$ cat src/rtl/arc4_pkg.sv
// Shared ARC4 types and constants used by the keystream/decrypt block and the crack controller.
package arc4_pkg;

    typedef enum logic [3:0] {
        IDLE,
        LEN_RD,
        LEN_WR,
        I_RD,
        J_RD,
        SWAP_I,
        SWAP_J,
        K_RD,
        OUT,
        DONE
    } state_t;

    // Printable ASCII window used to reject wrong keys early
    localparam logic [7:0] ARC4_PRINT_LO = 8'h20;
    localparam logic [7:0] ARC4_PRINT_HI = 8'h7E;

endpackage

$ cat src/rtl/arc4_char_check.sv
// Combinational range check: ok_o is high when char_i lies within [LO, HI].
module arc4_char_check #(
    parameter logic [7:0] LO = 8'h20,
    parameter logic [7:0] HI = 8'h7E
) (
    input  logic [7:0] char_i,
    output logic       ok_o
);

    assign ok_o = (char_i >= LO) && (char_i <= HI);

endmodule

$ cat src/rtl/prga_drop_check.sv
// ARC4 keystream generator with RC4-drop[N] and optional printable-plaintext early abort.
// Decrypts a length-prefixed message from CT memory into PT memory using a pre-scheduled S.
module prga_drop_check
    import arc4_pkg::*;
#(
    parameter int unsigned DROP_N   = 0,
    parameter bit          CHECK_EN = 1'b1,
    parameter logic [7:0]  PRINT_LO = ARC4_PRINT_LO,
    parameter logic [7:0]  PRINT_HI = ARC4_PRINT_HI
) (
    input  logic       clk,
    input  logic       rst_n,
    input  logic       en,
    output logic       rdy,
    output logic       valid,
    output logic [7:0] s_addr,
    output logic [7:0] s_wrdata,
    output logic       s_wren,
    input  logic [7:0] s_rddata,
    output logic [7:0] ct_addr,
    input  logic [7:0] ct_rddata,
    output logic [7:0] pt_addr,
    output logic [7:0] pt_wrdata,
    output logic       pt_wren,
    output state_t     dbg_state
);

    // Handshake: a start is taken only on a cycle where en=1 and rdy=1; rdy stays low
    // until the run finishes, and valid is only meaningful while rdy=1.

    localparam logic [9:0] DROP_LIM = DROP_N[9:0];

    state_t     state_q, state_d;
    logic [7:0] i_q, i_d;
    logic [7:0] j_q, j_d;
    logic [7:0] si_q, si_d;
    logic [7:0] sj_q, sj_d;
    logic [8:0] k_q, k_d;
    logic [7:0] len_q, len_d;
    logic [9:0] drop_q, drop_d;
    logic       fail_q, fail_d;
    logic       valid_q, valid_d;

    logic [7:0] i_inc;
    logic [7:0] j_sum;
    logic [7:0] ks_addr;
    logic [7:0] pt_byte;
    logic       char_ok;

    assign i_inc   = i_q + 8'd1;
    assign j_sum   = j_q + s_rddata;
    assign ks_addr = si_q + sj_q;
    assign pt_byte = s_rddata ^ ct_rddata;

    arc4_char_check #(
        .LO(PRINT_LO),
        .HI(PRINT_HI)
    ) u_char_check (
        .char_i(pt_byte),
        .ok_o  (char_ok)
    );

    always_comb begin
        state_d   = state_q;
        i_d       = i_q;
        j_d       = j_q;
        si_d      = si_q;
        sj_d      = sj_q;
        k_d       = k_q;
        len_d     = len_q;
        drop_d    = drop_q;
        fail_d    = fail_q;
        valid_d   = valid_q;
        s_addr    = 8'd0;
        s_wrdata  = 8'd0;
        s_wren    = 1'b0;
        ct_addr   = 8'd0;
        pt_addr   = 8'd0;
        pt_wrdata = 8'd0;
        pt_wren   = 1'b0;

        unique case (state_q)
            IDLE: begin
                if (en) begin
                    state_d = LEN_RD;
                    valid_d = 1'b0;
                    i_d     = 8'd0;
                    j_d     = 8'd0;
                    k_d     = 9'd1;
                    drop_d  = 10'd0;
                    fail_d  = 1'b0;
                end
            end
            LEN_RD: begin
                ct_addr = 8'd0;
                state_d = LEN_WR;
            end
            LEN_WR: begin
                len_d     = ct_rddata;
                pt_addr   = 8'd0;
                pt_wrdata = ct_rddata;
                pt_wren   = 1'b1;
                if ((DROP_LIM != 10'd0) || (ct_rddata != 8'd0)) begin
                    state_d = I_RD;
                end else begin
                    state_d = DONE;
                end
            end
            I_RD: begin
                s_addr  = i_inc;
                i_d     = i_inc;
                state_d = J_RD;
            end
            J_RD: begin
                // The new j is needed as the read address in this same cycle
                si_d    = s_rddata;
                j_d     = j_sum;
                s_addr  = j_sum;
                state_d = SWAP_I;
            end
            SWAP_I: begin
                sj_d     = s_rddata;
                s_addr   = i_q;
                s_wrdata = s_rddata;
                s_wren   = 1'b1;
                state_d  = SWAP_J;
            end
            SWAP_J: begin
                s_addr   = j_q;
                s_wrdata = si_q;
                s_wren   = 1'b1;
                if (drop_q < DROP_LIM) begin
                    drop_d  = drop_q + 10'd1;
                    state_d = I_RD;
                end else if (len_q == 8'd0) begin
                    // Empty message after the discard phase: nothing left to decrypt
                    state_d = DONE;
                end else begin
                    state_d = K_RD;
                end
            end
            K_RD: begin
                s_addr  = ks_addr;
                ct_addr = k_q[7:0];
                state_d = OUT;
            end
            OUT: begin
                pt_addr   = k_q[7:0];
                pt_wrdata = pt_byte;
                pt_wren   = 1'b1;
                if (CHECK_EN && !char_ok) begin
                    fail_d  = 1'b1;
                    state_d = DONE;
                end else if (k_q == {1'b0, len_q}) begin
                    state_d = DONE;
                end else begin
                    k_d     = k_q + 9'd1;
                    state_d = I_RD;
                end
            end
            DONE: begin
                valid_d = !fail_q;
                state_d = IDLE;
            end
            default: begin
                state_d = IDLE;
            end
        endcase
    end

    always_ff @(posedge clk) begin
        if (!rst_n) begin
            state_q <= IDLE;
            i_q     <= 8'd0;
            j_q     <= 8'd0;
            si_q    <= 8'd0;
            sj_q    <= 8'd0;
            k_q     <= 9'd1;
            len_q   <= 8'd0;
            drop_q  <= 10'd0;
            fail_q  <= 1'b0;
            valid_q <= 1'b0;
        end else begin
            state_q <= state_d;
            i_q     <= i_d;
            j_q     <= j_d;
            si_q    <= si_d;
            sj_q    <= sj_d;
            k_q     <= k_d;
            len_q   <= len_d;
            drop_q  <= drop_d;
            fail_q  <= fail_d;
            valid_q <= valid_d;
        end
    end

    assign rdy       = (state_q == IDLE);
    assign valid     = valid_q;
    assign dbg_state = state_q;

endmodule

$ cat config.mk
export PLATFORM = asap7
export DESIGN_NAME = prga_drop_check
export DESIGN_NICKNAME = d
export VERILOG_FILES = /design/src/rtl/arc4_pkg.sv /design/src/rtl/arc4_char_check.sv /design/src/rtl/prga_drop_check.sv
export SDC_FILE = /design/constraint.sdc
export NUM_CORES = 1
export LEC_CHECK = 0
export ABC_CLOCK_PERIOD_IN_PS = 1770
export BUFFER_PORTS_ARGS = -buffer_cell BUFx2_ASAP7_75t_R
export CORE_MARGIN = 1
export CORE_UTILIZATION = 50
export CORNER = WC
export CTS_CLUSTER_DIAMETER = 8
export DETAILED_ROUTE_END_ITERATION = 7
export PLACE_DENSITY = 0.69
export SLEW_MARGIN = 30
export SYNTH_ARGS = -nofsm -noshare
export SYNTH_HDL_FRONTEND = slang
export SYNTH_HIERARCHICAL = 1
export SYNTH_MINIMUM_KEEP_SIZE = 0
export SYNTH_SLANG_ARGS = --single-unit
$ cat constraint.sdc
# times in ps, capacitances in fF
create_clock -name clk -period 1770 [get_ports clk]
set_input_delay 442.5 -clock clk [delete_from_list [all_inputs] [get_ports clk]]
set_output_delay 442.5 -clock clk [all_outputs]
set_load 0.5 [all_outputs]
Word-level counts from Yosys, hierarchy flattened
Index checks and enable logic that the tools add are counted.

Register bits: 55. Bits of input ports: 19. Output and inout bits: 48. Logic and storage cells: 70.

$add $sub $neg: 4. $lt $le $gt $ge: 2. Eq/ne operators: 14. Muxes and demuxes: 24. Bitwise operators: 1. Reduce and logical (&&, ||, !) cells: 16.

Operators with widths (number): $pmux W8 S2 (4); $pmux W8 S5 (1); $pmux W4 S9 (1); $mux W9 (3); $mux W8 (3); $mux W4 (5); $pmux W9 S2 (1); $add A8 B8 Y8 (2); $eq A4 B3 Y1 const B (4); $add A9 B1 Y9 const B (1); $eq A9 B8 Y1 (1); $add A8 B1 Y8 const B (1); $eq A4 B2 Y1 const B (2); $eq A4 B4 Y1 const B (2); $ge A8 B6 Y1 const B (1); $le A8 B7 Y1 const B (1); $logic_not A8 Y1 (1); $ne A2 B2 Y1 const B (4); $reduce_bool A2 Y1 (4); $reduce_bool A8 Y1 (1); $xor A8 B8 Y8 (1); $reduce_and A2 Y1 (3); $eq A4 B1 Y1 const B (1); $logic_not A4 Y1 (1); other kinds (7) (12).

Longest topological paths before layout
Gate-level depths: netlist (run 1).

Word-level depth: 5. Mapped depth: 10. Gate-level depth less buffers: 9.

Modules after synthesis
The synthesis (run 1) kept the hierarchy.

By module, submodules not included: prga_drop_check (times used 1, cells an instance 507, area each 61.032 um^2, sequential area each 16.038 um^2); arc4_char_check (times used 1, cells an instance 4, area each 0.452 um^2, sequential area each 0.000 um^2).

Least setup slack after synthesis (run 1)
Ideal clock, no wire load.

Path kind: input-to-output. Start point: input port s_rddata[0]. End point: output port s_addr[6]. Data arrival time: 793.1 ps. Required time: 1327.5 ps. Path slack: 534.4 ps. Stages: 9. Buffers on the path: 0. Path through: INVx1 > NOR2x1 > FAx1 > MAJx2 > MAJx2 > MAJx2 > MAJx2 > XNOR2x2 > AO221x1.

Longest elaborated chain between the ends: 2.

RTL lines: start: declaration (line prga_drop_check.sv:19) `input logic [7:0] s_rddata,`; $add A8 B8 Y8 (line prga_drop_check.sv:51) `assign j_sum = j_q + s_rddata;`; $pmux W8 S5 (line prga_drop_check.sv:82) `unique case (state_q)`; end: declaration (line prga_drop_check.sv:16) `output logic [7:0] s_addr,`.

No other way between the ends.

Worst setup path in the final report (run 1)
Same ends and word-level chain as after synthesis.

==> out/summary.txt, run 1 <==
PWR
--------------------------------------------------------------------------------
Total Power Consumption ...........................................   0.06246 mW
Static power due to leakage .......................................     897.9 nW
Total power density per cell area ................................. 974.3 mW/mm^2
Worst ir drop on vdd ..............................................     545.3 uV

CRITICAL PATH
--------------------------------------------------------------------------------
Cell family with most CP delay ....................................  adder cells
Required time worst endpoint ......................................      1328 ps
Category of the worst setup path capture point .................... primary output
Type of the worst setup path ...................................... input pin to primary output
Max FO, Critical Path .............................................            5
CP max stage cell ................................................. XNOR2x2_ASAP7_75t_R
Arrival time of the worst setup path ..............................       888 ps
Startpoint type of the worst setup path ...........................    input pin
Delay of the slowest cell on the worst path .......................        54 ps
Chain of cells forming the critical path .......................... BUFx2 -> INVx1 -> NOR2x1 -> FAx1 -> MAJx2 -> MAJx2 -> MAJx2 -> MAJx2 -> XNOR2x2 -> AO221x1 -> BUFx2
Number of buffer and inverter stages on the critical path .........            3
Most common cell type on the critical path ........................ MAJx2_ASAP7_75t_R

CLOCK TREE
--------------------------------------------------------------------------------
CTS tree ..........................................................        built
Deepest clock path buffer count ...................................            2
Clk sinks .........................................................           55
Worst-Skew Late Latency ...........................................        89 ps
Post-CTS setup-driven buffer insertion count ......................            0
H-tree depth ......................................................            2
Cells resized by post-CTS repair ..................................            0
Total CTS buffers .................................................            5
Total of hold buffers inserted after clock tree synthesis .........            0
Root buffer cell .................................................. BUFx4_ASAP7_75t_R
CTS clock-pin slew for the worst setup and hold paths .............        49 ps

ROUTE
--------------------------------------------------------------------------------
M3 routed WL ......................................................       634 um
Number of nets with antenna violations after detailed routing .....            0
M4 Wirelength .....................................................       115 um
Vias per Instance .................................................        7.831
Final Routed Wirelength ...........................................     1.331 mm
Routed length per instance ........................................     2.245 um
DRC violation total after the first TritonRoute iteration .........          111
Routed length on M2 ...............................................       543 um
Number of detailed-route iterations in the first pass .............            4
Final routed DRC violation total ..................................            0
Via Count .........................................................        4,644

FLOORPLANNING
--------------------------------------------------------------------------------
Number of top-level pins ..........................................           67
Initial Utilization ...............................................       51.68%
Die outline area ..................................................  171.3 sq um
Row cnt ...........................................................           40
Die width .........................................................     13.09 um
Die Y-Extent ......................................................     13.09 um
Standard cell core area ...........................................  119.0 sq um

STA
--------------------------------------------------------------------------------
RSZ-0062 raised after global routing ..............................        false
Final period demand of the worst path .............................      1330 ps
Relative slew margins .............................................       32.63%
Worst clock skew ..................................................     7.405 ps
Hold violation count in the final report ..........................            0
Number of pins exceeding their max-slew limit in the final report .            0
Max Clock Freq ....................................................    751.8 MHz
Total Negative Setup Slacks .......................................         0 ps
Transition time at the pin with the least slew margin .............     215.6 ps
Number of setup violations in the final report ....................            0
Final cycle utilization of the critical path ......................       75.15%

GRT
--------------------------------------------------------------------------------
M2 Use GR .........................................................       22.78%
Aggregate global-route resource usage .............................       9.423%
Largest net degree at the start of global routing .................           45
Global-route wire length before repair ............................     2.041 mm
M4 usage ..........................................................       2.298%
M3 capacity usage during global routing ...........................       18.80%
Number of global-route vias before repair .........................        4,078
Total grt overflow ................................................            0
Gr busiest metal ..................................................           M2

CELLS AND AREA
--------------------------------------------------------------------------------
Commonest non-fill, non-tap cells in the layout ................... BUFx2_ASAP7_75t_R (68), DFFHQNx1_ASAP7_75t_R (55), NAND2x1_ASAP7_75t_R (45)
Count of fill cells added during filler insertion .................          670
Multi-input combinational cell area ...............................  37.57 sq um
Share of post-route cells with drive strength above 1 .............       44.05%
Antenna fix cells .................................................            0
Register area .....................................................  16.04 sq um
Commonest non-fill, non-tap cell in the layout .................... BUFx2_ASAP7_75t_R
Number of nets in the layout ......................................          534
Area growth from synthesis to layout ..............................       4.268%
Number of cells in the finished layout apart from fillers .........          593

PLACE
--------------------------------------------------------------------------------
Placer's final routability congestion estimate ....................       0.5706
I/O Buffers .......................................................           66
Count of placed standard cells including taps .....................          584
Final HPWL DP .....................................................     994.3 um

YOSYS
--------------------------------------------------------------------------------
Gate Count Post-Synth .............................................          511
Flop and latch count out of synthesis .............................           55
Mean post-synth cell area ......................................... 0.1203 sq um
Primary flip-flop cell chosen by synthesis mapping ................ DFFHQNx1_ASAP7_75t_R
Synth Cell Area ...................................................  61.48 sq um
Syn Nets ..........................................................          532
Fraction of registers with async set/reset ........................           0%
Synth Warn # ......................................................           33
Sequential element share of the synthesized area ..................       26.08%
Number of different library cells in the post-synthesis netlist ...           36

JOB
--------------------------------------------------------------------------------
Max cap viols .....................................................            0

OUTCOME
--------------------------------------------------------------------------------
Status ............................................................ finished, final reports clean

MIN PATH
--------------------------------------------------------------------------------
Hold Crit Class ................................................... register to register

==> cell type report <==
class / count / share of cell area (%)
timing repair buffer: 70 / 8.187
tap: 80 / 3.639
clock inverter: 1 / 0.1137
sequential: 55 / 25.02
clock buffer: 6 / 1.478
multi-input combinational: 338 / 58.61
inverter: 43 / 2.957
==> final timing paths <==
check,cells past startpoint,from,end,slack [ps]
setup / recovery,11,s_rddata[0],s_addr[6],440
hold / removal,2,j_q[7],j_q[7],100
setup reg to reg,6,dbg_state[0],k_q[1],1239
hold reg to reg,2,j_q[7],j_q[7],100
==> per-layer routing <==
metal,up-vias,part of all wire [%]
M7,-,0
M6,0,0
M5,0,2.9
M4,54,8.6
M3,297,48
M2,2569,41
M1,1724,-
==> synth_stat cells (all sizes together) (7+ instances only) <==
library cell	number	area share (%)
DFFHQN	55	26
XOR2	17	4.4
NAND2	46	6.6
INV	43	3.1
NOR2	26	3.8
OA211	38	7.2
OR3	12	1.7
BUF	75	9.7
AOI21	7	1.3
AO32	23	4.4
AO21	12	1.7
AO221	7	1.7
AND3	24	3.4
XNOR2	25	6.6
OA21	20	3.3
OR2	10	1.4
MAJ	13	2.8
OAI21	9	1.7
OR4	7	1.2
AND2	23	3.3
==> worst reg2reg max path, delay by kind of cell, from the launching register on <==
kind | cells | stage delay [ps]
AOI/OAI and AO/OA | 3 | 143
DFF | 1 | 145
and+or+nand+nor | 3 | 224
==> report_power, final <==
group | total [mW] | switching, mW | internal (mW)
clock | 0.0181 | 0.00941 | 0.00866
sequential | 0.0311 | 0.00108 | 0.0299
combinational | 0.0132 | 0.00632 | 0.00619
total | 0.0625 | 0.0168 | 0.0448
==> flip-flops by register name (all words and copies together) (netlist names) <==
name	cells
j_q	8
len_q	8
sj_q	8
si_q	8
fail_q	1
k_q	9
valid	1
i_q	8
dbg_state	4
==> cells by family after synthesis <==
| group | synth area share [%] |
|---|---|
| buffers and inverters | 12.81 |
| adders and majority gates | 3.438 |
| and+or+nand+nor | 23.14 |
| DFF | 26.08 |
| xor gates and xnor gates | 11.05 |
| AOI/OAI and AO/OA | 23.48 |
==> metrics by stage <==
stage | setup WS, ps | hold WS [ps] | cell area (sq um) | utilization, %
final | 439.8 | 99.56 | 64.11 | 53.88
after global routing | 429.8 | 105.3 | 64.11 | 53.88
after CTS | 441.9 | 99.80 | 63.82 | 53.64
after detailed placement | 445.2 | 99.72 | 62.80 | 52.78
after global placement | 445.8 | 97.36 | 62.80 | 52.78
after floorplan | 534.4 | 93.52 | 61.48 | -
Power figures use the tool's default switching activity.
==> inputs of run 2 (changes only) <==
ABC_CLOCK_PERIOD_IN_PS = 1223   (was 1770)
PLACE_DENSITY = 0.72   (was 0.69)
clock period = 1223 ps   (was 1770 ps; I/O delays follow)
==> out/summary.txt, run 2 (synthesis gave the netlist of run 1 again) <==
OUTCOME
--------------------------------------------------------------------------------
Status ............................................................ finished, final reports clean

CLOCK TREE
--------------------------------------------------------------------------------
Worst-Skew Late Latency ...........................................        88 ps   about the same
Total CTS buffers .................................................            5   unchanged
H-tree depth ......................................................            2   unchanged
CTS tree ..........................................................        built
Total of hold buffers inserted after clock tree synthesis .........            0   unchanged
Deepest clock path buffer count ...................................            2   unchanged
Clk sinks .........................................................           55   unchanged
Post-CTS setup-driven buffer insertion count ......................            0   unchanged
Root buffer cell .................................................. BUFx4_ASAP7_75t_R
CTS clock-pin slew for the worst setup and hold paths .............        47 ps   -2 ps
Cells resized by post-CTS repair ..................................            0   unchanged

STA
--------------------------------------------------------------------------------
Number of pins exceeding their max-slew limit in the final report .            0   unchanged
Final hold slack ..................................................     98.63 ps   -0.9258 ps
Number of setup violations in the final report ....................            0   unchanged
Final period demand of the worst path .............................      1067 ps
Hold violation count in the final report ..........................            0   unchanged
Total Negative Setup Slacks .......................................         0 ps   unchanged
Transition time at the pin with the least slew margin .............     206.9 ps   -8.675 ps
Worst clock skew ..................................................     6.301 ps   -1.104 ps
Relative slew margins .............................................       35.34%   +2.7 points
RSZ-0062 raised after global routing ..............................        false
Max Clock Freq ....................................................    936.9 MHz
Final cycle utilization of the critical path ......................       87.27%

FLOORPLANNING
--------------------------------------------------------------------------------
Die Y-Extent ......................................................     13.09 um   unchanged
Standard cell core area ...........................................  119.0 sq um   unchanged
Die width .........................................................     13.09 um   unchanged
Initial Utilization ...............................................       51.68%   unchanged
Row cnt ...........................................................           40   unchanged
Number of top-level pins ..........................................           67   unchanged
Die outline area ..................................................  171.3 sq um   unchanged

GRT
--------------------------------------------------------------------------------
Largest net degree at the start of global routing .................           26   -42%
Global-route wire length before repair ............................     2.042 mm   about the same
Number of global-route vias before repair .........................        4,039   -0.96%
Total grt overflow ................................................            0   unchanged
Aggregate global-route resource usage .............................       9.400%   -0.023 points

ROUTE
--------------------------------------------------------------------------------
Number of detailed-route iterations in the first pass .............            4   unchanged
Number of nets with antenna violations after detailed routing .....            0   unchanged
Via Count .........................................................        4,575   -1.5%
DRC violation total after the first TritonRoute iteration .........          159   +43%
Routed length per instance ........................................     2.247 um   about the same
Final routed DRC violation total ..................................            0   unchanged
Final Routed Wirelength ...........................................     1.330 mm   about the same
Vias per Instance .................................................        7.728   -1.3%

CELLS AND AREA
--------------------------------------------------------------------------------
Max FFs per register ..............................................            9   unchanged
Multi-input combinational cell area ...............................  37.57 sq um   unchanged
Share of post-route cells with drive strength above 1 .............       43.95%   -0.11 points
Count of fill cells added during filler insertion .................          632   -5.7%
Number of nets in the layout ......................................          532   -0.37%
Antenna fix cells .................................................            0   unchanged
Commonest non-fill, non-tap cells in the layout ................... BUFx2_ASAP7_75t_R (68), DFFHQNx1_ASAP7_75t_R (55), NAND2x1_ASAP7_75t_R (45)
Register area .....................................................  16.04 sq um   unchanged
Largest Register ..................................................          k_q
Commonest non-fill, non-tap cell in the layout .................... BUFx2_ASAP7_75t_R
Final standard cell utilization of the core .......................       53.70%   -0.18 points
Area growth from synthesis to layout ..............................       3.913%

PWR
--------------------------------------------------------------------------------
Total Power Consumption ...........................................   0.09068 mW   +45%
Internal Power ....................................................   0.06489 mW   +45%
Worst ir drop on vdd ..............................................     788.8 uV   +45%
Switch share ......................................................       27.46%   +0.55 points
Static power due to leakage .......................................     893.3 nW   -0.51%
Total power density per cell area ................................. 1419 mW/mm^2   +46%
Combinational share of power ......................................        20.6%   -0.6 points
Clock network power share .........................................        29.8%   +0.8 points
Sw power ..........................................................   0.02490 mW   +48%
Sequential cell fraction of total power ...........................        49.6%   -0.2 points

CRITICAL PATH
--------------------------------------------------------------------------------
Most common cell type on the critical path ........................ MAJx2_ASAP7_75t_R
Max FO, Critical Path .............................................            5   unchanged
Required time worst endpoint ......................................       917 ps   -410 ps
Chain of cells forming the critical path .......................... BUFx2 -> INVx1 -> NOR2x1 -> FAx1 -> MAJx2 -> MAJx2 -> MAJx2 -> MAJx2 -> XNOR2x2 -> AO221x1 -> BUFx2
Startpoint type of the worst setup path ...........................    input pin
Type of the worst setup path ...................................... input pin to primary output
Delay of the slowest cell on the worst path .......................        54 ps   about the same
Arrival time of the worst setup path ..............................       762 ps   -126 ps
Category of the worst setup path capture point .................... primary output
CP max stage cell ................................................. FAx1_ASAP7_75t_R

MIN PATH
--------------------------------------------------------------------------------
Hold Crit Class ................................................... register to register

PLACE
--------------------------------------------------------------------------------
I/O Buffers .......................................................           66   unchanged
Final HPWL DP .....................................................     996.3 um   +0.20%
Placer's final routability congestion estimate ....................       0.5810   +1.8%

JOB
--------------------------------------------------------------------------------
Max cap viols .....................................................            0   unchanged

## run 2: cell types whose count changed in the layout (fill, tap and decap cells not counted), sizes merged
| cell | before | now |
|---|---|---|
| BUF | 76 | 74 |
| INV | 44 | 45 |
## run 2: layout make-up
cell class                      instances  area share (%)
Sequential cell                        55           25.10
Clock buffer                            6           1.483
Timing Repair Buffer                   68           7.759
Tap cell                               80           3.651
Inverter                               43           2.967
Clock inverter                          2          0.2282
Multi-Input combinational cell        338           58.81
## run 2: per-layer routing
layer / GRT usage, % / vias up / wire length [um]
M7: 0 / - / 0
M6: 0 / 0 / 0
M5: 2.250 / 0 / 41
M4: 2.298 / 63 / 130
M3: 18.04 / 328 / 629
M2: 23.39 / 2463 / 528
M1: - / 1721 / -
## run 2: worst max-delay path, delay by kind of cell
| kind | cells | cell delay (ps) |
|---|---|---|
| adders and majority gates | 5 | 220 |
| buffers and inverters | 3 | 98 |
| xor gates and xnor gates | 1 | 54 |
| AOI/OAI and AO/OA | 1 | 50 |
| and+or+nand+nor | 1 | 32 |
## run 2: worst paths after layout
kind | from | cells past startpoint | slack [ps] | to
max | s_rddata[0] | 11 | 156 | s_addr[6]
min | fail_q | 2 | 99 | fail_q
min reg2reg | fail_q | 2 | 99 | fail_q
max reg2reg | dbg_state[0] | 6 | 693 | k_q[1]
## run 2: power groups by stage
stage	clock, mW	sequential, mW	combinational, mW
finish	0.0271	0.0450	0.0186
global route	0.0284	0.0451	0.0195
CTS	0.0271	0.0450	0.0186
detailed placement	0	0.0468	0.0185
global placement	0	0.0468	0.0184
floorplan	0	0.0462	0.0168
## run 2: per-stage QoR
stage | setup slack (ps) | instance area [sq um] | cells
5_1_grt | 147.1 | 63.89 | 592
4_1_cts | 161.4 | 63.89 | 592
3_3_place_gp | 171.8 | 62.80 | 584
3_5_place_dp | 167.1 | 62.80 | 584
2_1_floorplan | 260.9 | 61.48 | 511
6_report | 155.6 | 63.89 | 592
==> inputs of run 3 (changes only) <==
CORE_UTILIZATION = 30   (was 50)
PLACE_DENSITY = 0.48   (was 0.72)
==> out/summary.txt, run 3 (synthesis gave the netlist of run 1 again) <==
OUTCOME
--------------------------------------------------------------------------------
Status ............................................................ finished, final reports clean

STA
--------------------------------------------------------------------------------
Final hold slack ..................................................     98.51 ps   -0.1276 ps
Total Negative Setup Slacks .......................................         0 ps   unchanged
Hold violation count in the final report ..........................            0   unchanged
Final worst-path setup slack ......................................     166.7 ps   +11.05 ps
Number of setup violations in the final report ....................            0   unchanged
Relative slew margins .............................................       43.65%   +8.3 points
RSZ-0062 raised after global routing ..............................        false
Transition time at the pin with the least slew margin .............     180.3 ps   -26.59 ps
Max Clock Freq ....................................................    946.7 MHz   +1.0%
Number of pins exceeding their max-slew limit in the final report .            0   unchanged
Worst clock skew ..................................................     5.573 ps   -0.7280 ps
Final period demand of the worst path .............................      1056 ps   -11.05 ps
Final cycle utilization of the critical path ......................       86.37%   -0.90 points

ROUTE
--------------------------------------------------------------------------------
Number of detailed-route iterations in the first pass .............            3   -1
DRC violation total after the first TritonRoute iteration .........          111   -30%
Final routed DRC violation total ..................................            0   unchanged
Final Routed Wirelength ...........................................     1.518 mm   +14%
M4 Wirelength .....................................................        86 um   -34%
Via Count .........................................................        4,427   -3.2%
M3 routed WL ......................................................       738 um   +17%
Routed length per instance ........................................     2.456 um   +9.3%
Routed length on M2 ...............................................       655 um   +24%
Number of nets with antenna violations after detailed routing .....            0   unchanged
Vias per Instance .................................................        7.163   -7.3%

PWR
--------------------------------------------------------------------------------
Internal Power ....................................................   0.06770 mW   +4.3%
Combinational share of power ......................................        20.2%   -0.4 points
Total Power Consumption ...........................................   0.09373 mW   +3.4%
Total power density per cell area ................................. 1444 mW/mm^2   +1.8%
Switch share ......................................................       26.81%   -0.65 points
Sw power ..........................................................   0.02513 mW   +0.92%
Worst ir drop on vdd ..............................................     684.9 uV   -13%
Static power due to leakage .......................................     900.5 nW   +0.80%
Clock network power share .........................................        31.7%   +1.9 points
Sequential cell fraction of total power ...........................        48.1%   -1.5 points

CLOCK TREE
--------------------------------------------------------------------------------
Cells resized by post-CTS repair ..................................            0   unchanged
H-tree depth ......................................................            2   unchanged
Deepest clock path buffer count ...................................            2   unchanged
Total CTS buffers .................................................            5   unchanged
Worst-Skew Late Latency ...........................................        89 ps   about the same
Post-CTS setup-driven buffer insertion count ......................            0   unchanged
Total of hold buffers inserted after clock tree synthesis .........            0   unchanged
Clk sinks .........................................................           55   unchanged
CTS tree ..........................................................        built
Root buffer cell .................................................. BUFx4_ASAP7_75t_R
CTS clock-pin slew for the worst setup and hold paths .............        47 ps   about the same

GRT
--------------------------------------------------------------------------------
Aggregate global-route resource usage .............................       6.976%   -2.4 points
Gr busiest metal ..................................................           M2
M3 capacity usage during global routing ...........................       14.17%   -3.9 points
M4 usage ..........................................................       1.645%   -0.65 points
Global-route wire length before repair ............................     2.299 mm   +13%
Total grt overflow ................................................            0   unchanged
Number of global-route vias before repair .........................        4,156   +2.9%
Largest net degree at the start of global routing .................           34   +31%
M2 Use GR .........................................................       16.36%   -7.0 points

CELLS AND AREA
--------------------------------------------------------------------------------
Commonest non-fill, non-tap cell in the layout .................... BUFx2_ASAP7_75t_R
Antenna fix cells .................................................            0   unchanged
Max FFs per register ..............................................            9   unchanged
Multi-input combinational cell area ...............................  37.57 sq um   unchanged
Largest Register ..................................................          k_q
Count of fill cells added during filler insertion .................          973   +54%
Register area .....................................................  16.04 sq um   unchanged
Number of nets in the layout ......................................          534   +0.38%
Commonest non-fill, non-tap cells in the layout ................... BUFx2_ASAP7_75t_R (69), DFFHQNx1_ASAP7_75t_R (55), NAND2x1_ASAP7_75t_R (45)
Number of cells in the finished layout apart from fillers .........          618   +4.4%
Final standard cell utilization of the core .......................       32.42%   -21 points
Share of post-route cells with drive strength above 1 .............       44.16%   +0.22 points
Final non-filler cell area ........................................  64.90 sq um   +1.6%
Area growth from synthesis to layout ..............................       5.549%

CRITICAL PATH
--------------------------------------------------------------------------------
Category of the worst setup path capture point .................... primary output
Required time worst endpoint ......................................       917 ps   about the same
Arrival time of the worst setup path ..............................       751 ps   -11 ps
Type of the worst setup path ...................................... input pin to primary output
Startpoint type of the worst setup path ...........................    input pin
R2r worst-path depth ..............................................            6   unchanged
Max FO, Critical Path .............................................            5   unchanged

FLOORPLANNING
--------------------------------------------------------------------------------
Die outline area ..................................................  266.2 sq um   +55%
Die width .........................................................     16.32 um   +25%
Die Y-Extent ......................................................     16.32 um   +25%
Initial Utilization ...............................................       30.72%   -21 points
Standard cell core area ...........................................  200.2 sq um   +68%
Number of top-level pins ..........................................           67   unchanged
Row cnt ...........................................................           52   +30%

PLACE
--------------------------------------------------------------------------------
Worst setup timing slack at the placement stage ...................     168.6 ps   +1.425 ps
Count of placed standard cells including taps .....................          608   +4.1%
I/O Buffers .......................................................           66   unchanged
Cell Area, Placed .................................................  63.50 sq um   +1.1%
Placer's final routability congestion estimate ....................       0.5633   -3.0%
Final HPWL DP .....................................................     1.151 mm   +16%

JOB
--------------------------------------------------------------------------------
Max cap viols .....................................................            0   unchanged

MIN PATH
--------------------------------------------------------------------------------
Hold-critical path depth ..........................................            2   unchanged
Hold Crit Class ................................................... register to register

[run 3: cell count changes in the layout (fill, tap and decap cells not counted), sizes merged]
cell  change
INV       -2
BUF       +4
[run 3: final timing paths]
| check | slack (ps) | end | from |
|---|---|---|---|
| max reg2reg | 693 | k_q[1] | dbg_state[0] |
| min | 99 | fail_q | fail_q |
| min reg2reg | 99 | fail_q | fail_q |
| max | 167 | s_addr[6] | s_rddata[0] |
[run 3: area by class of cell]
type                       instances  share of cell area, %
clock buffer                       8                  1.887
timing repair buffer              70                  7.908
sequential                        55                  24.71
multi-input combinational        338                  57.90
tap                              104                  4.673
inverter                          43                  2.921
[run 3: layer usage]
layer / vias up / share of wire (%)
M1: 1724 / -
M2: 2459 / 43
M3: 202 / 49
M4: 42 / 5.7
M5: 0 / 2.5
M6: 0 / 0
M7: - / 0
[run 3: power groups by stage]
| stage | clock network (mW) | logic [mW] | registers (mW) |
|---|---|---|---|
| 3_5_place_dp | 0 | 0.0189 | 0.0469 |
| 4_1_cts | 0.0304 | 0.0189 | 0.0451 |
| 6_report | 0.0298 | 0.0189 | 0.0450 |
| 2_1_floorplan | 0 | 0.0168 | 0.0462 |
| 5_1_grt | 0.0315 | 0.0199 | 0.0452 |
| 3_3_place_gp | 0 | 0.0189 | 0.0469 |
[run 3: worst max-delay path, cell delays in order]
cell and delay [ps]:
BUFx2_ASAP7_75t_R 32, INVx1_ASAP7_75t_R 30, NOR2x1_ASAP7_75t_R 29, FAx1_ASAP7_75t_R 54, MAJx2_ASAP7_75t_R 51, MAJx2_ASAP7_75t_R 40, MAJx2_ASAP7_75t_R 37, MAJx2_ASAP7_75t_R 35
XNOR2x2_ASAP7_75t_R 54, AO221x1_ASAP7_75t_R 49, BUFx2_ASAP7_75t_R 32
